### src/rtl/rr_pop_scheduler.sv
// Pops one word at a time from the queue picked by an external round-robin arbiter,
// holds it until downstream accepts, and applies arbitration-mode changes only between words.
module rr_pop_scheduler #(
  parameter int QUEUE_QUANTITY = 4,
  parameter int DATA_BITS      = 8,
  localparam int SW            = $clog2(QUEUE_QUANTITY)
) (
  input  logic                                clk,
  input  logic                                rst,
  input  logic                                enb,
  input  logic [QUEUE_QUANTITY-1:0]           buf_empty,
  input  logic [QUEUE_QUANTITY*DATA_BITS-1:0] fifo_data,
  input  logic [SW-1:0]                       selector,
  input  logic                                selector_enb,
  input  logic [1:0]                          modo_req,
  input  logic                                modo_req_valid,
  input  logic                                ready_in,
  output logic                                arb_enb,
  output logic [1:0]                          seleccion_roundRobin,
  output logic [QUEUE_QUANTITY-1:0]           pop,
  output logic [DATA_BITS-1:0]                data_out,
  output logic                                valid_out,
  output logic                                modo_ack,
  output logic [15:0]                         pop_count
);

  typedef enum logic [2:0] {IDLE, GRANT, POP, HOLD, RECONF} state_t;

  state_t               r_state;
  state_t               w_state_next;
  logic [SW-1:0]        r_sel_q;
  logic                 r_pend;
  logic [1:0]           r_modo_pend;
  logic [1:0]           r_mode;
  logic [DATA_BITS-1:0] r_data;
  logic                 r_valid;
  logic [15:0]          r_pop_count;
  logic                 w_any_data;
  logic                 w_head_empty;
  logic [DATA_BITS-1:0] w_head_word;
  logic                 w_do_pop;

  assign w_any_data   = ~&buf_empty;
  assign w_head_empty = buf_empty[r_sel_q];
  assign w_head_word  = fifo_data[r_sel_q*DATA_BITS +: DATA_BITS];

  always_comb begin
    w_state_next = r_state;
    w_do_pop     = 1'b0;
    case (r_state)
      IDLE: begin
        if (r_pend)                  w_state_next = RECONF;
        else if (enb && w_any_data)  w_state_next = GRANT;
      end
      GRANT: begin
        if (enb && selector_enb)     w_state_next = POP;
        else                         w_state_next = IDLE;
      end
      // The head can vanish between grant and pop; retry arbitration instead of popping air.
      POP: begin
        if (!w_head_empty) begin
          w_do_pop     = 1'b1;
          w_state_next = HOLD;
        end else begin
          w_state_next = GRANT;
        end
      end
      HOLD: begin
        if (ready_in) begin
          if (r_pend)                  w_state_next = RECONF;
          else if (enb && w_any_data)  w_state_next = GRANT;
          else                         w_state_next = IDLE;
        end
      end
      RECONF:  w_state_next = IDLE;
      default: w_state_next = IDLE;
    endcase
  end

  always_ff @(posedge clk) begin
    if (!rst) begin
      r_state     <= IDLE;
      r_sel_q     <= '0;
      r_pend      <= 1'b0;
      r_modo_pend <= 2'b00;
      r_mode      <= 2'b00;
      r_data      <= '0;
      r_valid     <= 1'b0;
      r_pop_count <= 16'h0000;
    end else begin
      r_state <= w_state_next;
      if (r_state == GRANT && enb && selector_enb) r_sel_q <= selector;
      if (w_do_pop) begin
        r_data      <= w_head_word;
        r_valid     <= 1'b1;
        r_pop_count <= r_pop_count + 16'd1;
      end
      if (r_state == HOLD && ready_in) r_valid <= 1'b0;
      if (r_state == RECONF) r_mode <= r_modo_pend;
      // A request landing in the RECONF cycle stays pending for the next reconfiguration.
      if (modo_req_valid) begin
        r_pend      <= 1'b1;
        r_modo_pend <= modo_req;
      end else if (r_state == RECONF) begin
        r_pend <= 1'b0;
      end
    end
  end

  for (genvar gi = 0; gi < QUEUE_QUANTITY; gi++) begin : g_pop
    assign pop[gi] = w_do_pop && (r_sel_q == SW'(gi));
  end

  assign arb_enb              = (r_state == GRANT);
  assign modo_ack             = (r_state == RECONF);
  assign seleccion_roundRobin = (r_state == RECONF) ? r_modo_pend : r_mode;
  assign data_out             = r_data;
  assign valid_out            = r_valid;
  assign pop_count            = r_pop_count;

endmodule

### config.mk
export PLATFORM = ihp-sg13g2
export DESIGN_NAME = rr_pop_scheduler
export DESIGN_NICKNAME = d
export VERILOG_FILES = /design/src/rtl/rr_pop_scheduler.sv
export SDC_FILE = /design/constraint.sdc
export NUM_CORES = 1
export LEC_CHECK = 0
export BUFFER_PORTS_ARGS = -buffer_cell sg13g2_buf_2
export CAP_MARGIN = 30
export CORE_MARGIN = 18
export CORE_UTILIZATION = 50
export CTS_CLUSTER_DIAMETER = 120
export DETAILED_ROUTE_END_ITERATION = 12
export HOLD_SLACK_MARGIN = 0.05
export PLACE_DENSITY = 0.85
export RECOVER_POWER = 100
export SYNTH_ARGS = -nofsm -noshare
export SYNTH_HDL_FRONTEND = slang
export SYNTH_SLANG_ARGS = --single-unit
### constraint.sdc
create_clock -name clk -period 1.8 [get_ports clk]
set_clock_uncertainty 0.1 [all_clocks]
set_input_delay 0.18 -clock clk [delete_from_list [all_inputs] [get_ports clk]]
set_output_delay 0.18 -clock clk [all_outputs]
set_load 0.05 [all_outputs]
==> run summary, run 1 <==
The endpoint class of the critical path was an output port. The logs give 4830 um2 for the final non-filler cell area and 384 for the filler cell count in the final layout. The logs give 3670 um2 for the synthesized cell area and 84.9% for the worst max-slew margin expressed relative to the limit. STA puts the critical path data arrival time at 1310 ps. The fraction of layout instances using a drive strength above 1 is 15.3%, and the worst reg-to-reg setup slack is 350 ps. The Yosys warning count is 1, and the final clock period utilization by the worst path is 88.4%. Setup violations remaining at the end of the flow were counted as 0. For this design, the CTS-stage hold fixing added 8 buffers. In this run the most critical hold path is launched from ready_in. Summed over all layers, the global routing overflow is 0. The floorplan step defined a core boundary enclosing 7110 um2. The maximum clock frequency is 629 MHz.

The classification of the worst-slack hold path is input pin to flip-flop. At the pin with the least slew margin, the transition time is 380 ps. The detail-routed net length per standard cell was 22.0 um. Setup repair after global routing left no endpoint under its margin. The number of max-fanout violations in the final report was 0; the maximum ir drop on the vdd rail was 2.01 mV.

Across every metal layer, demand over resource in global routing totals 7.47%. Overall power consumption after layout is estimated at 0.00156 W. Start-to-end type of the worst setup path: flip-flop to output port. The tools report the number of primary I/O pins as 79.

The number of antenna violations at the first check in global routing is 0. Startpoint of the most critical register-to-register path: pop_count[5]$_SDFFE_PN0P_. The first detailed-routing pass took 4 iterations.

The final route contains 1814 vias. Of all nets on the critical path, the largest fanout is 7. The tools report the die area as 14800 um2. The endpoint identified for the worst register-to-register timing path is pop_count[15]$_SDFFE_PN0P_.

Entering global routing, the biggest net connects 9 pins. The initial utilization of the core area, before any placement, comes to 51.7%. After synthesis, the most frequently instantiated cells are 35 x dfrbpq_1, 23 x nand2_1, 21 x a21oi_1.

The area growth from synthesis to layout is 31.5%, and the tap cell instance count is 0. The clock passes through at most 2 buffers. The worst setup path is launched from a flip-flop. The tools report the summed negative setup slack over all endpoints as 0 ps.

For this block, the initial DRC count from the detailed router was 72. Routability-driven placement finished with a final weighted congestion of 0.561. The number of cells upsized or downsized after cts is 0. Synthesis handed over a netlist of 213 instances. The number of clock buffers added by TritonCTS is 9. The die is 122 um tall. The top-area cell type share of the netlist area was 46.7%.

The number of diodes added for antenna fixing was 0; the via count of the first global-routing pass was 1877. The run gives 12000 um as the global-route wire length before repair. After detailed routing, the total wire length is 7640 um. Ranked by total cell area, the synthesized netlist is headed by dfrbpq_1 47%, mux4_1 9.3%, a21oi_1 5.2%.

The flow ran to the end, and the final reports show no timing, DRC or antenna violations. The number of placement rows came out at 22. The run gives 0 as the number of buffers inserted to repair setup after CTS. TritonCTS built the clock tree. The total count of max-transition violations in the final report was 0. Clock-pin slew was measured on the worst setup and hold paths at 40 ps.

Once layout is complete, the utilization of the core stands at 68.0%. The total count of hold-check failures in the final report came out at 0. The number of sinks driven by the clock tree came out at 35. The total of flip-flops plus latches after synthesis was 35. The number of different library cells used by synthesis comes to 25.

The share of the yosys chip area belonging to registers was 46.7%. The cell type with the largest total area after synthesis is dfrbpq_1. The power density relative to cell area is 324 nW/um2, and the antenna violation net count after detailed routing is 0. Dividing the detail-routed via count by the number of cells gives 5.23. The data required time at the worst endpoint came out at 1520 ps.

The smallest clock period supported by the final layout is computed as 1590 ps. Counting instances, the worst hold path has a depth of 4. The average instance in the mapped netlist occupies 17.2 um2. The die span in x works out to 122 um. The clock latency on the worst-skew pair came out at 230 ps. The wire-length estimate of the detail-placed layout is 6130 um. The worst register-to-register path has a depth of 4. During placement, the flow inserted port buffers numbering 78. In the post-synthesis netlist, the cell with the most instances is dfrbpq_1. The tool flagged a number of max-cap violations equal to 0. Among all flip-flop cells after synthesis, the most frequent one is dfrbpq_1. The H-tree was split into 3 levels.

In the routed design, unresolved DRC markers number 0. In the final design database the tool counted 390 nets. The cell sitting at the root of the clock tree is a buf_4.

The standard cell area after detailed placement was 4600 um2. The worst hold path terminates at r_state[0]$_SDFFE_PN0P_. The tools report the leakage power figure as 161 nW.
[registers in the layout (all words and copies together) (netlist names)]
register,count
pop_count,16
valid_out,1
data_out,8
r_mode,2
r_modo_pend,2
r_state,3
r_pend,1
r_sel_q,2
[critical path: stages (launching register included)]
cell and delay (ps):
dfrbpq_1 300, mux4_1 220, nor3_2 180, and3_1 170, buf_1 210
[worst max path at each step]
stage,endpoint,slack (ps),start
floorplan,pop[2],220,r_sel_q[1]$_SDFFE_PN0P_
global placement,pop_count[12]$_SDFFE_PN0P_,410,pop_count[5]$_SDFFE_PN0P_
detailed placement,pop_count[13]$_SDFFE_PN0P_,370,pop_count[5]$_SDFFE_PN0P_
CTS,pop[1],250,r_sel_q[0]$_SDFFE_PN0P_
global route,pop[1],80,r_sel_q[0]$_SDFFE_PN0P_
finish,pop[1],210,r_sel_q[0]$_SDFFE_PN0P_
[per-stage QoR]
| stage | hold WS, ps | setup WS [ps] | instances |
|---|---|---|---|
| 5_1_grt | 136 | 82.3 | 347 |
| 6_report | 142 | 209 | 347 |
| 3_3_place_gp | 187 | 407 | 325 |
| 2_1_floorplan | 175 | 224 | 247 |
| 3_5_place_dp | 190 | 373 | 325 |
| 4_1_cts | 134 | 254 | 347 |
[layout make-up]
type                            instances  area (um2)  area share (%)
Multi-Input combinational cell        152        1770            36.6
Sequential cell                        35        1710            35.5
Timing Repair Buffer                  101         884            18.3
Tie cell                               35         254            5.26
Clock buffer                            9         131            2.70
Inverter                               10        54.4            1.13
Clock inverter                          5        27.2           0.563
[kinds of logic after synthesis]
kind of cell           Yosys count  synth area share, %
flip-flops                      35                 46.7
XOR/XNOR                         4                 1.58
AND/OR/NAND/NOR                 98                 24.6
multiplexers                    18                 13.8
buffers and inverters           25                 5.09
AO/OA/AOI/OAI                   32                 8.05
other                            1                0.198
[metal layers]
metal / track usage, % / wire length [um] / vias to the layer above
Metal3: 11.3 / 3260 / 29
Metal4: 0 / 96 / 0
Metal5: 0 / 0 / -
Metal2: 19.6 / 4290 / 768
Metal1: - / - / 1017
[placed cells by master, fill, tap and decap left out]
master | synthesis | layout
buf_1 | 11 | 50
buf_2 | 1 | 43
dfrbpq_1 | 35 | 35
tiehi | 1 | 35
nand2_1 | 23 | 23
a21oi_1 | 21 | 21
nand2b_1 | 16 | 16
inv_1 | 10 | 15
nor2_1 | 14 | 14
nor4_1 | 12 | 12
o21ai_1 | 10 | 10
mux2_1 | 9 | 9
mux4_1 | 9 | 9
buf_4 | 3 | 9
and2_1 | 8 | 8
dlygate4sd3_1 | 0 | 8
nand3_1 | 5 | 5
or3_1 | 5 | 5
and3_1 | 4 | 4
xnor2_1 | 4 | 4
nand4_1 | 3 | 3
or4_1 | 3 | 3
or2_1 | 2 | 2
nor3_1 | 2 | 2
nor3_2 | 1 | 1
a221oi_1 | 1 | 1
[where the power goes]
group | switching (W) | total [W] | internal (W)
logic | 0.0000565 | 0.000117 | 0.0000606
clock network | 0.000188 | 0.000379 | 0.000191
registers | 0.00000577 | 0.00107 | 0.00106
Note: power is estimated with default switching activity, not from simulation.
==> run 2: changes to the inputs <==
--- a/config.mk
+++ b/config.mk
@@ -5,14 +5,15 @@
 export SDC_FILE = /design/constraint.sdc
 export NUM_CORES = 1
 export LEC_CHECK = 0
+export ABC_AREA = 1
 export BUFFER_PORTS_ARGS = -buffer_cell sg13g2_buf_2
 export CAP_MARGIN = 30
 export CORE_MARGIN = 18
-export CORE_UTILIZATION = 50
+export CORE_UTILIZATION = 49
 export CTS_CLUSTER_DIAMETER = 120
 export DETAILED_ROUTE_END_ITERATION = 12
 export HOLD_SLACK_MARGIN = 0.05
-export PLACE_DENSITY = 0.85
+export PLACE_DENSITY = 0.86
 export RECOVER_POWER = 100
 export SYNTH_ARGS = -nofsm -noshare
 export SYNTH_HDL_FRONTEND = slang
==> run summary, run 2 <==
The run finished with clean final reports. The run gives 0 ps (unchanged) as the summed negative setup slack over all endpoints. For the number of cells upsized or downsized after cts, the log shows 0 (unchanged). CTS placed an instance of buf_4 at the clock tree root. The critical path in this run is classified as flip-flop to flip-flop.

The fraction of layout instances using a drive strength above 1 came out at 20.9% (+5.6 points). The tools report the count of mapped cells out of synthesis as 212 (-0.47%). The mean instance size in the synthesized netlist was 15.3 um2 (-11%).

Data required time at the worst endpoint: 1800 ps (+280 ps). The Metal2 layer wirelength in the final routing is 4060 um (-5.3%). The count of endpoints failing setup in the final report is 0 (unchanged), and the overall power of the completed layout is 0.00160 W (+2.3%).

The die area is 13800 um2 (-7.0%). The total count of max-transition violations in the final report was 0 (unchanged). The worst setup path is captured at a flip-flop.

Worst-margin pin slew: 233 ps (-147 ps). The worst max-slew margin expressed relative to the limit was 90.7% (+5.9 points). The starting density of the core came out at 50.4% (-1.3 points). The power density relative to cell area works out to 366 nW/um2 (+13%). For the total global routing track utilization, the log shows 7.55% (+0.075 points). In this run the worst hold path is classified as input pin to flip-flop. The die height was 117 um (-3.6%); the synthesized cell area was 3250 um2 (-12%).

The maximum buffer depth of the clock tree is 2 (unchanged), and the die span in x is 117 um (-3.6%). The run gives 21 (-4.5%) as the number of placement rows. The number of primary I/O pins is 79 (unchanged). The cell type with the largest total area after synthesis is dfrbpq_1. The tools report the clock latency on the worst-skew pair as 230 ps (about the same). Highest net fanout along the worst path: 4 (-3). For the number of optimization iterations in the first detailed-route pass, the log shows 4 (unchanged). Leaving out fill and tap cells, the most frequent cells in the layout are 48 x buf_2, 41 x buf_1, 35 x dfrbpq_1, 35 x tiehi, 33 x nor2_1. By area the synthesized netlist is led by dfrbpq_1 53%, nor2_1 7.4%, a21oi_1 6.1%. The logs give 67.5% (-0.7 points) for the register share of total power and 0 (unchanged) for the antenna violation net count after detailed routing.

The number of buffer cells added on primary ports is 78 (unchanged), and the detail-routed net length per standard cell is 21.4 um (-3.0%). The most common cell in the synthesized netlist is dfrbpq_1. The number of nets at the end of the flow is 388 (-0.51%). The total count of hold-check failures in the final report was 0 (unchanged). The setup slack after layout is 93.1 ps (-116 ps), and the number of sinks driven by the clock tree is 35 (unchanged). Sum of net half-perimeters after detailed placement: 5900 um (-3.8%). The final instance count without filler cells is 345 (-0.58%). Clock-pin slew on the worst setup and hold paths: 40 ps (about the same). Via count of the first global-routing pass: 1825 (-2.8%). The maximum clock frequency was 586 MHz (-6.8%). The number of max-fanout violations in the final report was 0 (unchanged).

The tools report the leakage power figure as 145 nW (-9.5%). The final clock period utilization by the worst path works out to 94.8% (+6.4 points). The flip-flop count of the largest register after layout is 16 (unchanged). The switching power summed over all nets was 0.000280 W (+12%); the clock buffer count from CTS was 9 (unchanged). The tools report the pre-CTS setup slack as 156 ps (-218 ps).

The minimum clock period after layout was 1710 ps (+116 ps). For the number of antenna violations at the first check in global routing, the log shows 0 (unchanged). Setup repair after global routing left no endpoint under its margin. The tools report the max-capacitance violation count as 0 (unchanged). The tools report the share of the yosys chip area belonging to registers as 52.8% (+6.2 points).

The area growth from synthesis to layout was 34.7%; the number of diodes added for antenna fixing was 0 (unchanged). The via density per instance works out to 5.29 (+1.1%). For the combinational cell fraction of total power, the log shows 8.7% (+1.2 points).

The run gives 9 (unchanged) as the pin count of the biggest net entering global routing. The run gives 25 (unchanged) as the distinct cell type count after synthesis. Prevailing post-synth register cell: dfrbpq_1. The cell count after placement came out at 327 (+0.62%).

STA classifies the critical path startpoint as a flip-flop. For the Yosys warning count, the log shows 1 (unchanged). The global-route wire length before repair came out at 11500 um (-4.1%).

The run gives 0 (unchanged) as the tap cell instance count. The total DRC errors in the routed layout came out at 0 (unchanged). The core box area was 6440 um2 (-9.4%). The switching power as a share of total power works out to 17.5% (+1.5 points). The number of vias after detailed routing came out at 1824 (+0.55%).

The total of flip-flops plus latches after synthesis was 35 (unchanged); the signal arrival time at the worst endpoint was 1710 ps (+400 ps). The amount of wire on Metal4 after detailed routing was 214 um (+120%). The logs give 3 (unchanged) for the number of H-tree branching levels and 0.494 (-12%) for the global placement routability congestion. By count the netlist is led by 35 x dfrbpq_1, 33 x nor2_1, 22 x a21oi_1, 22 x nor3_1, 21 x inv_1. For the maximum ir drop on the vdd rail, the log shows 2.86 mV (+42%).

The run gives 7370 um (-3.6%) as the total length of routed wires. The library cell used most frequently in the layout, excluding fill and tap cells, is buf_2. The sum of Metal3 wire segment lengths after detailed routing is 3090 um (-5.0%).

The aggregate global routing overflow is 0 (unchanged), and the fraction of power consumed by the clock network is 23.8% (-0.5 points). The top-area cell type share of the netlist area is 52.8% (+6.2 points), and the internal power is 0.00132 W (+0.48%). TritonCTS built the clock tree. The run gives 73 (+1.4%) as the number of design-rule violations left by the first detailed-router iteration.
-- run 2: cell types whose count changed after synthesis, moves of 5 or more --
cell,delta
nor2b_1,+9
nand2_1,-11
mux4_1,-9
nor3_1,+20
nor2_1,+19
and2_1,-6
or3_1,-5
nand2b_1,-15
nor4_1,-12
inv_1,+11
mux2_1,-9
buf_1,-5
a22oi_1,+16
-- run 2: logic make-up after synthesis --
group | after synthesis | share of synthesized area [%]
and+or+nand+nor | 98 | 26.4
buffers and inverters | 29 | 5.42
other | 1 | 0.224
AOI/OAI and AO/OA | 49 | 15.1
DFF | 35 | 52.8
-- run 2: power groups by stage --
stage	Combinational, W	Sequential, W	Clock, W
after floorplan	0.0000780	0.00109	0
after global placement	0.000137	0.00109	0
after detailed placement	0.000139	0.00109	0
after CTS	0.000140	0.00108	0.000389
after global routing	0.000153	0.00108	0.000426
final	0.000138	0.00108	0.000381
-- run 2: stage by stage --
stage	cell area, um2	utilization, %	hold WS (ps)
after floorplan	3490	-	152
after global placement	4220	65.6	182
after global routing	4370	67.9	50.6
after CTS	4400	68.3	51.3
after detailed placement	4220	65.6	182
final	4370	67.9	61.7
-- run 2: worst max-delay path, stage by stage, from the launching register on --
cell	delay, ps
dfrbpq_1	230
inv_4	50
nor3_2	100
nand2_2	70
nor2_2	90
nand4_1	130
buf_2	120
nor3_2	140
nand3_1	120
buf_4	100
nor3_2	140
nand2_2	80
nand2b_2	40
nor2b_2	90
-- run 2: final cells by class --
class | count | area (um2)
Clock inverter | 5 | 27.2
Sequential cell | 35 | 1710
Fill cell | 352 | 2070
Clock buffer | 9 | 131
Inverter | 23 | 132
Timing Repair Buffer | 91 | 764
Tie cell | 35 | 254
Multi-Input combinational cell | 147 | 1350
-- run 2: what timing repair did --
item / 4_1_cts / 5_1_grt
hold buffers: 1 / 0
setup buffers: 0 / 3
endpoints found under the setup margin: 0 / 4
endpoints found under the hold margin: 1 / 0
-- run 2: final timing paths --
check                               from                     endpoint  slack, ps  cells past startpoint
max              r_state[1]$_SDFFE_PN0P_   pop_count[15]$_SDFFE_PN0P_         90                     13
max reg2reg      r_state[1]$_SDFFE_PN0P_   pop_count[15]$_SDFFE_PN0P_         90                     13
min reg2reg  r_modo_pend[0]$_SDFFE_PN0P_  r_modo_pend[0]$_SDFFE_PN0P_        190                      2
min                          modo_req[1]  r_modo_pend[1]$_SDFFE_PN0P_         60                      3
-- run 2: metal layers --
layer	up-vias	global-route usage [%]	share of wire, %
Metal2	798	20.4	55
Metal4	0	0	2.9
Metal5	-	0	0
Metal3	50	11.0	42
Metal1	976	-	-
==> run 3: changes to the inputs <==
--- a/config.mk
+++ b/config.mk
@@ -6,14 +6,14 @@
 export NUM_CORES = 1
 export LEC_CHECK = 0
 export ABC_AREA = 1
-export BUFFER_PORTS_ARGS = -buffer_cell sg13g2_buf_2
+export BUFFER_PORTS_ARGS = -buffer_cell sg13g2_buf_1
 export CAP_MARGIN = 30
 export CORE_MARGIN = 18
-export CORE_UTILIZATION = 49
+export CORE_UTILIZATION = 40
 export CTS_CLUSTER_DIAMETER = 120
 export DETAILED_ROUTE_END_ITERATION = 12
 export HOLD_SLACK_MARGIN = 0.05
-export PLACE_DENSITY = 0.86
+export PLACE_DENSITY = 0.73
 export RECOVER_POWER = 100
 export SYNTH_ARGS = -nofsm -noshare
 export SYNTH_HDL_FRONTEND = slang
==> run summary, run 3 (same netlist as run 2, synthesis figures left out) <==
The endpoint class of the critical path was a flip-flop. The tools report the clock latency on the worst-skew pair as 220 ps (about the same). The critical path is of the flip-flop to flip-flop type. Max-capacitance violation count: 0 (unchanged). The via count of the first global-routing pass was 1698 (-7.0%); the clock buffer count from CTS was 9 (unchanged). The logs give 35 (unchanged) for the number of sinks driven by the clock tree and 90.4% (-0.28 points) for the worst max-slew margin expressed relative to the limit. The tools report the register cell area after layout as 1710 um2 (unchanged). The area of the multi-input gates is 1350 um2 (unchanged). The flow ran to the end, and the final reports show no timing, DRC or antenna violations. The worst-margin pin slew is 240 ps (+7.10 ps), and the data required time at the worst endpoint is 1800 ps (about the same). The die span in x was 126 um (+7.4%); the number of placement rows was 23 (+9.5%). The tools report the tap cell instance count as 0 (unchanged). The amount of wire on Metal4 after detailed routing is 269 um (+26%), and the sum of Metal3 wire segment lengths after detailed routing is 2910 um (-5.9%).

The power density relative to cell area works out to 369 nW/um2 (+0.89%). For this design, the slowest cell found on the critical path is dfrbpq_1. The maximum clock frequency was 605 MHz (+3.3%); the sum of net half-perimeters after detailed placement was 6160 um (+4.3%). The tools report the total count of max-transition violations in the final report as 0 (unchanged). The number of H-tree branching levels is 3 (unchanged).

Number of antenna violations at the first check in global routing: 0 (unchanged). Number of primary I/O pins: 79 (unchanged). The pin count of the biggest net entering global routing is 9 (unchanged), and the area growth from synthesis to layout is 32.2%. The standard cell area after detailed placement came out at 4100 um2 (-3.0%). The tools report the starting density of the core as 41.6% (-8.8 points). The signal on the critical path passes through inv_4 -> nor3_2 -> nand2_2 -> nor2_2 -> nand4_1 -> nor3_2 -> nand3_1 -> nor3_2 -> nand2_2 -> nand2b_2 -> nor2b_2. TritonCTS built the clock tree. The total count of hold-check failures in the final report was 0 (unchanged); the fraction of Metal3 tracks used by global routing was 8.75% (-2.3 points). The run gives 7800 um2 (+21%) as the core box area.

The tools report the number of max-fanout violations in the final report as 0 (unchanged). Counting stages on the worst path, the most repeated cell is nor3_2. The filler cell count in the final layout was 496 (+41%).

After global routing, the most crowded layer is Metal2. Signal arrival time at the worst endpoint: 1660 ps (-50 ps). Element type at the critical path start: a flip-flop. The tools report the Metal2 layer wirelength in the final routing as 4210 um (+3.8%).

Setup repair after global routing left no endpoint under its margin. For the final non-filler cell area, the log shows 4290 um2 (-1.8%). For the aggregate global routing overflow, the log shows 0 (unchanged). The final clock period utilization by the worst path is 91.8% (-3.0 points). The total global routing track utilization is 6.54% (-1.0 points), and the maximum buffer depth of the clock tree is 2 (unchanged). The root buffer cell is buf_4. For the die area, the log shows 15900 um2 (+15%).

The clock-pin slew on the worst setup and hold paths came out at 40 ps (about the same). The highest net fanout along the worst path was 4 (unchanged). The library cells used most frequently in the layout, excluding fill and tap cells, are 90 x buf_1, 35 x dfrbpq_1, 35 x tiehi. For the number of nets at the end of the flow, the log shows 389 (+0.26%). The tools report the global-route wire length before repair as 11100 um (-4.0%).

The global routing usage on Metal2 is 18.7% (-1.7 points). Number of buffer cells added on primary ports: 78 (unchanged). The total DRC errors in the routed layout was 0 (unchanged); the number of design-rule violations left by the first detailed-router iteration was 133 (+82%). The number of cells upsized or downsized after cts was 0 (unchanged); the total length of routed wires was 7390 um (+0.38%). Via density per instance: 5.16 (-2.5%). The die height was 126 um (+7.4%); the fraction of layout instances using a drive strength above 1 was 6.36% (-15 points). The tools report the antenna violation net count after detailed routing as 0 (unchanged). Classification of the worst-slack hold path: input pin to flip-flop.

The number of diodes added for antenna fixing is 0 (unchanged). The tools report the worst hold-check slack as 62.5 ps (+0.839 ps). The summed negative setup slack over all endpoints came out at 0 ps (unchanged). Minimum clock period after layout: 1650 ps (-54.1 ps). The detail-routed net length per standard cell was 21.4 um (about the same); the flip-flop count of the largest register after layout was 16 (unchanged). The number of vias after detailed routing came out at 1784 (-2.2%).

The peak per-stage delay on the critical path was 220 ps (about the same); the leakage power figure was 225 nW (+55%). The count of endpoints failing setup in the final report is 0 (unchanged). Most common cell after layout, fill and taps aside: buf_1.

The tools report the Metal4 demand-to-capacity share in global routing as 0% (unchanged). The run gives 4 (unchanged) as the number of optimization iterations in the first detailed-route pass. Global placement routability congestion: 0.486 (-1.5%). The maximum ir drop on the vdd rail came out at 2.72 mV (-5.0%).
==> run 3: where the power goes <==
part | internal [W] | switching (W)
clock | 0.000191 | 0.000183
sequential | 0.00107 | 0.00000721
combinational | 0.0000482 | 0.0000826
==> run 3: routing by layer <==
layer	part of all wire [%]	vias to the layer above
Metal1	-	974
Metal2	57	760
Metal3	39	50
Metal4	3.6	0
Metal5	0	-
==> run 3: what timing repair did <==
| action | 4_1_cts | 5_1_grt |
|---|---|---|
| setup buffers | 0 | 1 |
| hold endpoints to repair | 1 | 1 |
| hold buffers | 1 | 1 |
| setup endpoints to repair | 0 | 1 |
==> run 3: metrics by stage <==
stage	worst slack (ps)	utilization, %	instances	total power (W)
5_1_grt	1.68	55.0	346	0.00165
2_1_floorplan	180	-	246	0.00117
3_3_place_gp	234	52.5	329	0.00122
4_1_cts	144	54.7	344	0.00160
6_report	147	55.0	346	0.00158
3_5_place_dp	166	52.5	329	0.00122
==> run 3: final timing paths <==
check | startpoint | to | slack (ps) | cells after the start
setup / recovery | r_state[1]$_SDFFE_PN0P_ | pop_count[15]$_SDFFE_PN0P_ | 150 | 11
hold / removal | modo_req[0] | r_modo_pend[0]$_SDFFE_PN0P_ | 60 | 3
setup reg to reg | r_state[1]$_SDFFE_PN0P_ | pop_count[15]$_SDFFE_PN0P_ | 150 | 11
hold reg to reg | r_modo_pend[0]$_SDFFE_PN0P_ | r_modo_pend[0]$_SDFFE_PN0P_ | 200 | 2
==> run 3: cell type report <==
class,instances,area share [%]
sequential,35,40.0
multi-input combinational,147,31.4
timing repair buffer,92,16.0
tie,35,5.92
clock buffer,9,3.04
inverter,23,3.04
clock inverter,5,0.634
==> run 3: critical path: cells and delay by family (launching register included) <==
family        cells  cell delay [ps]
buf+inv           1               40
simple gates     10             1180
flops             1              220
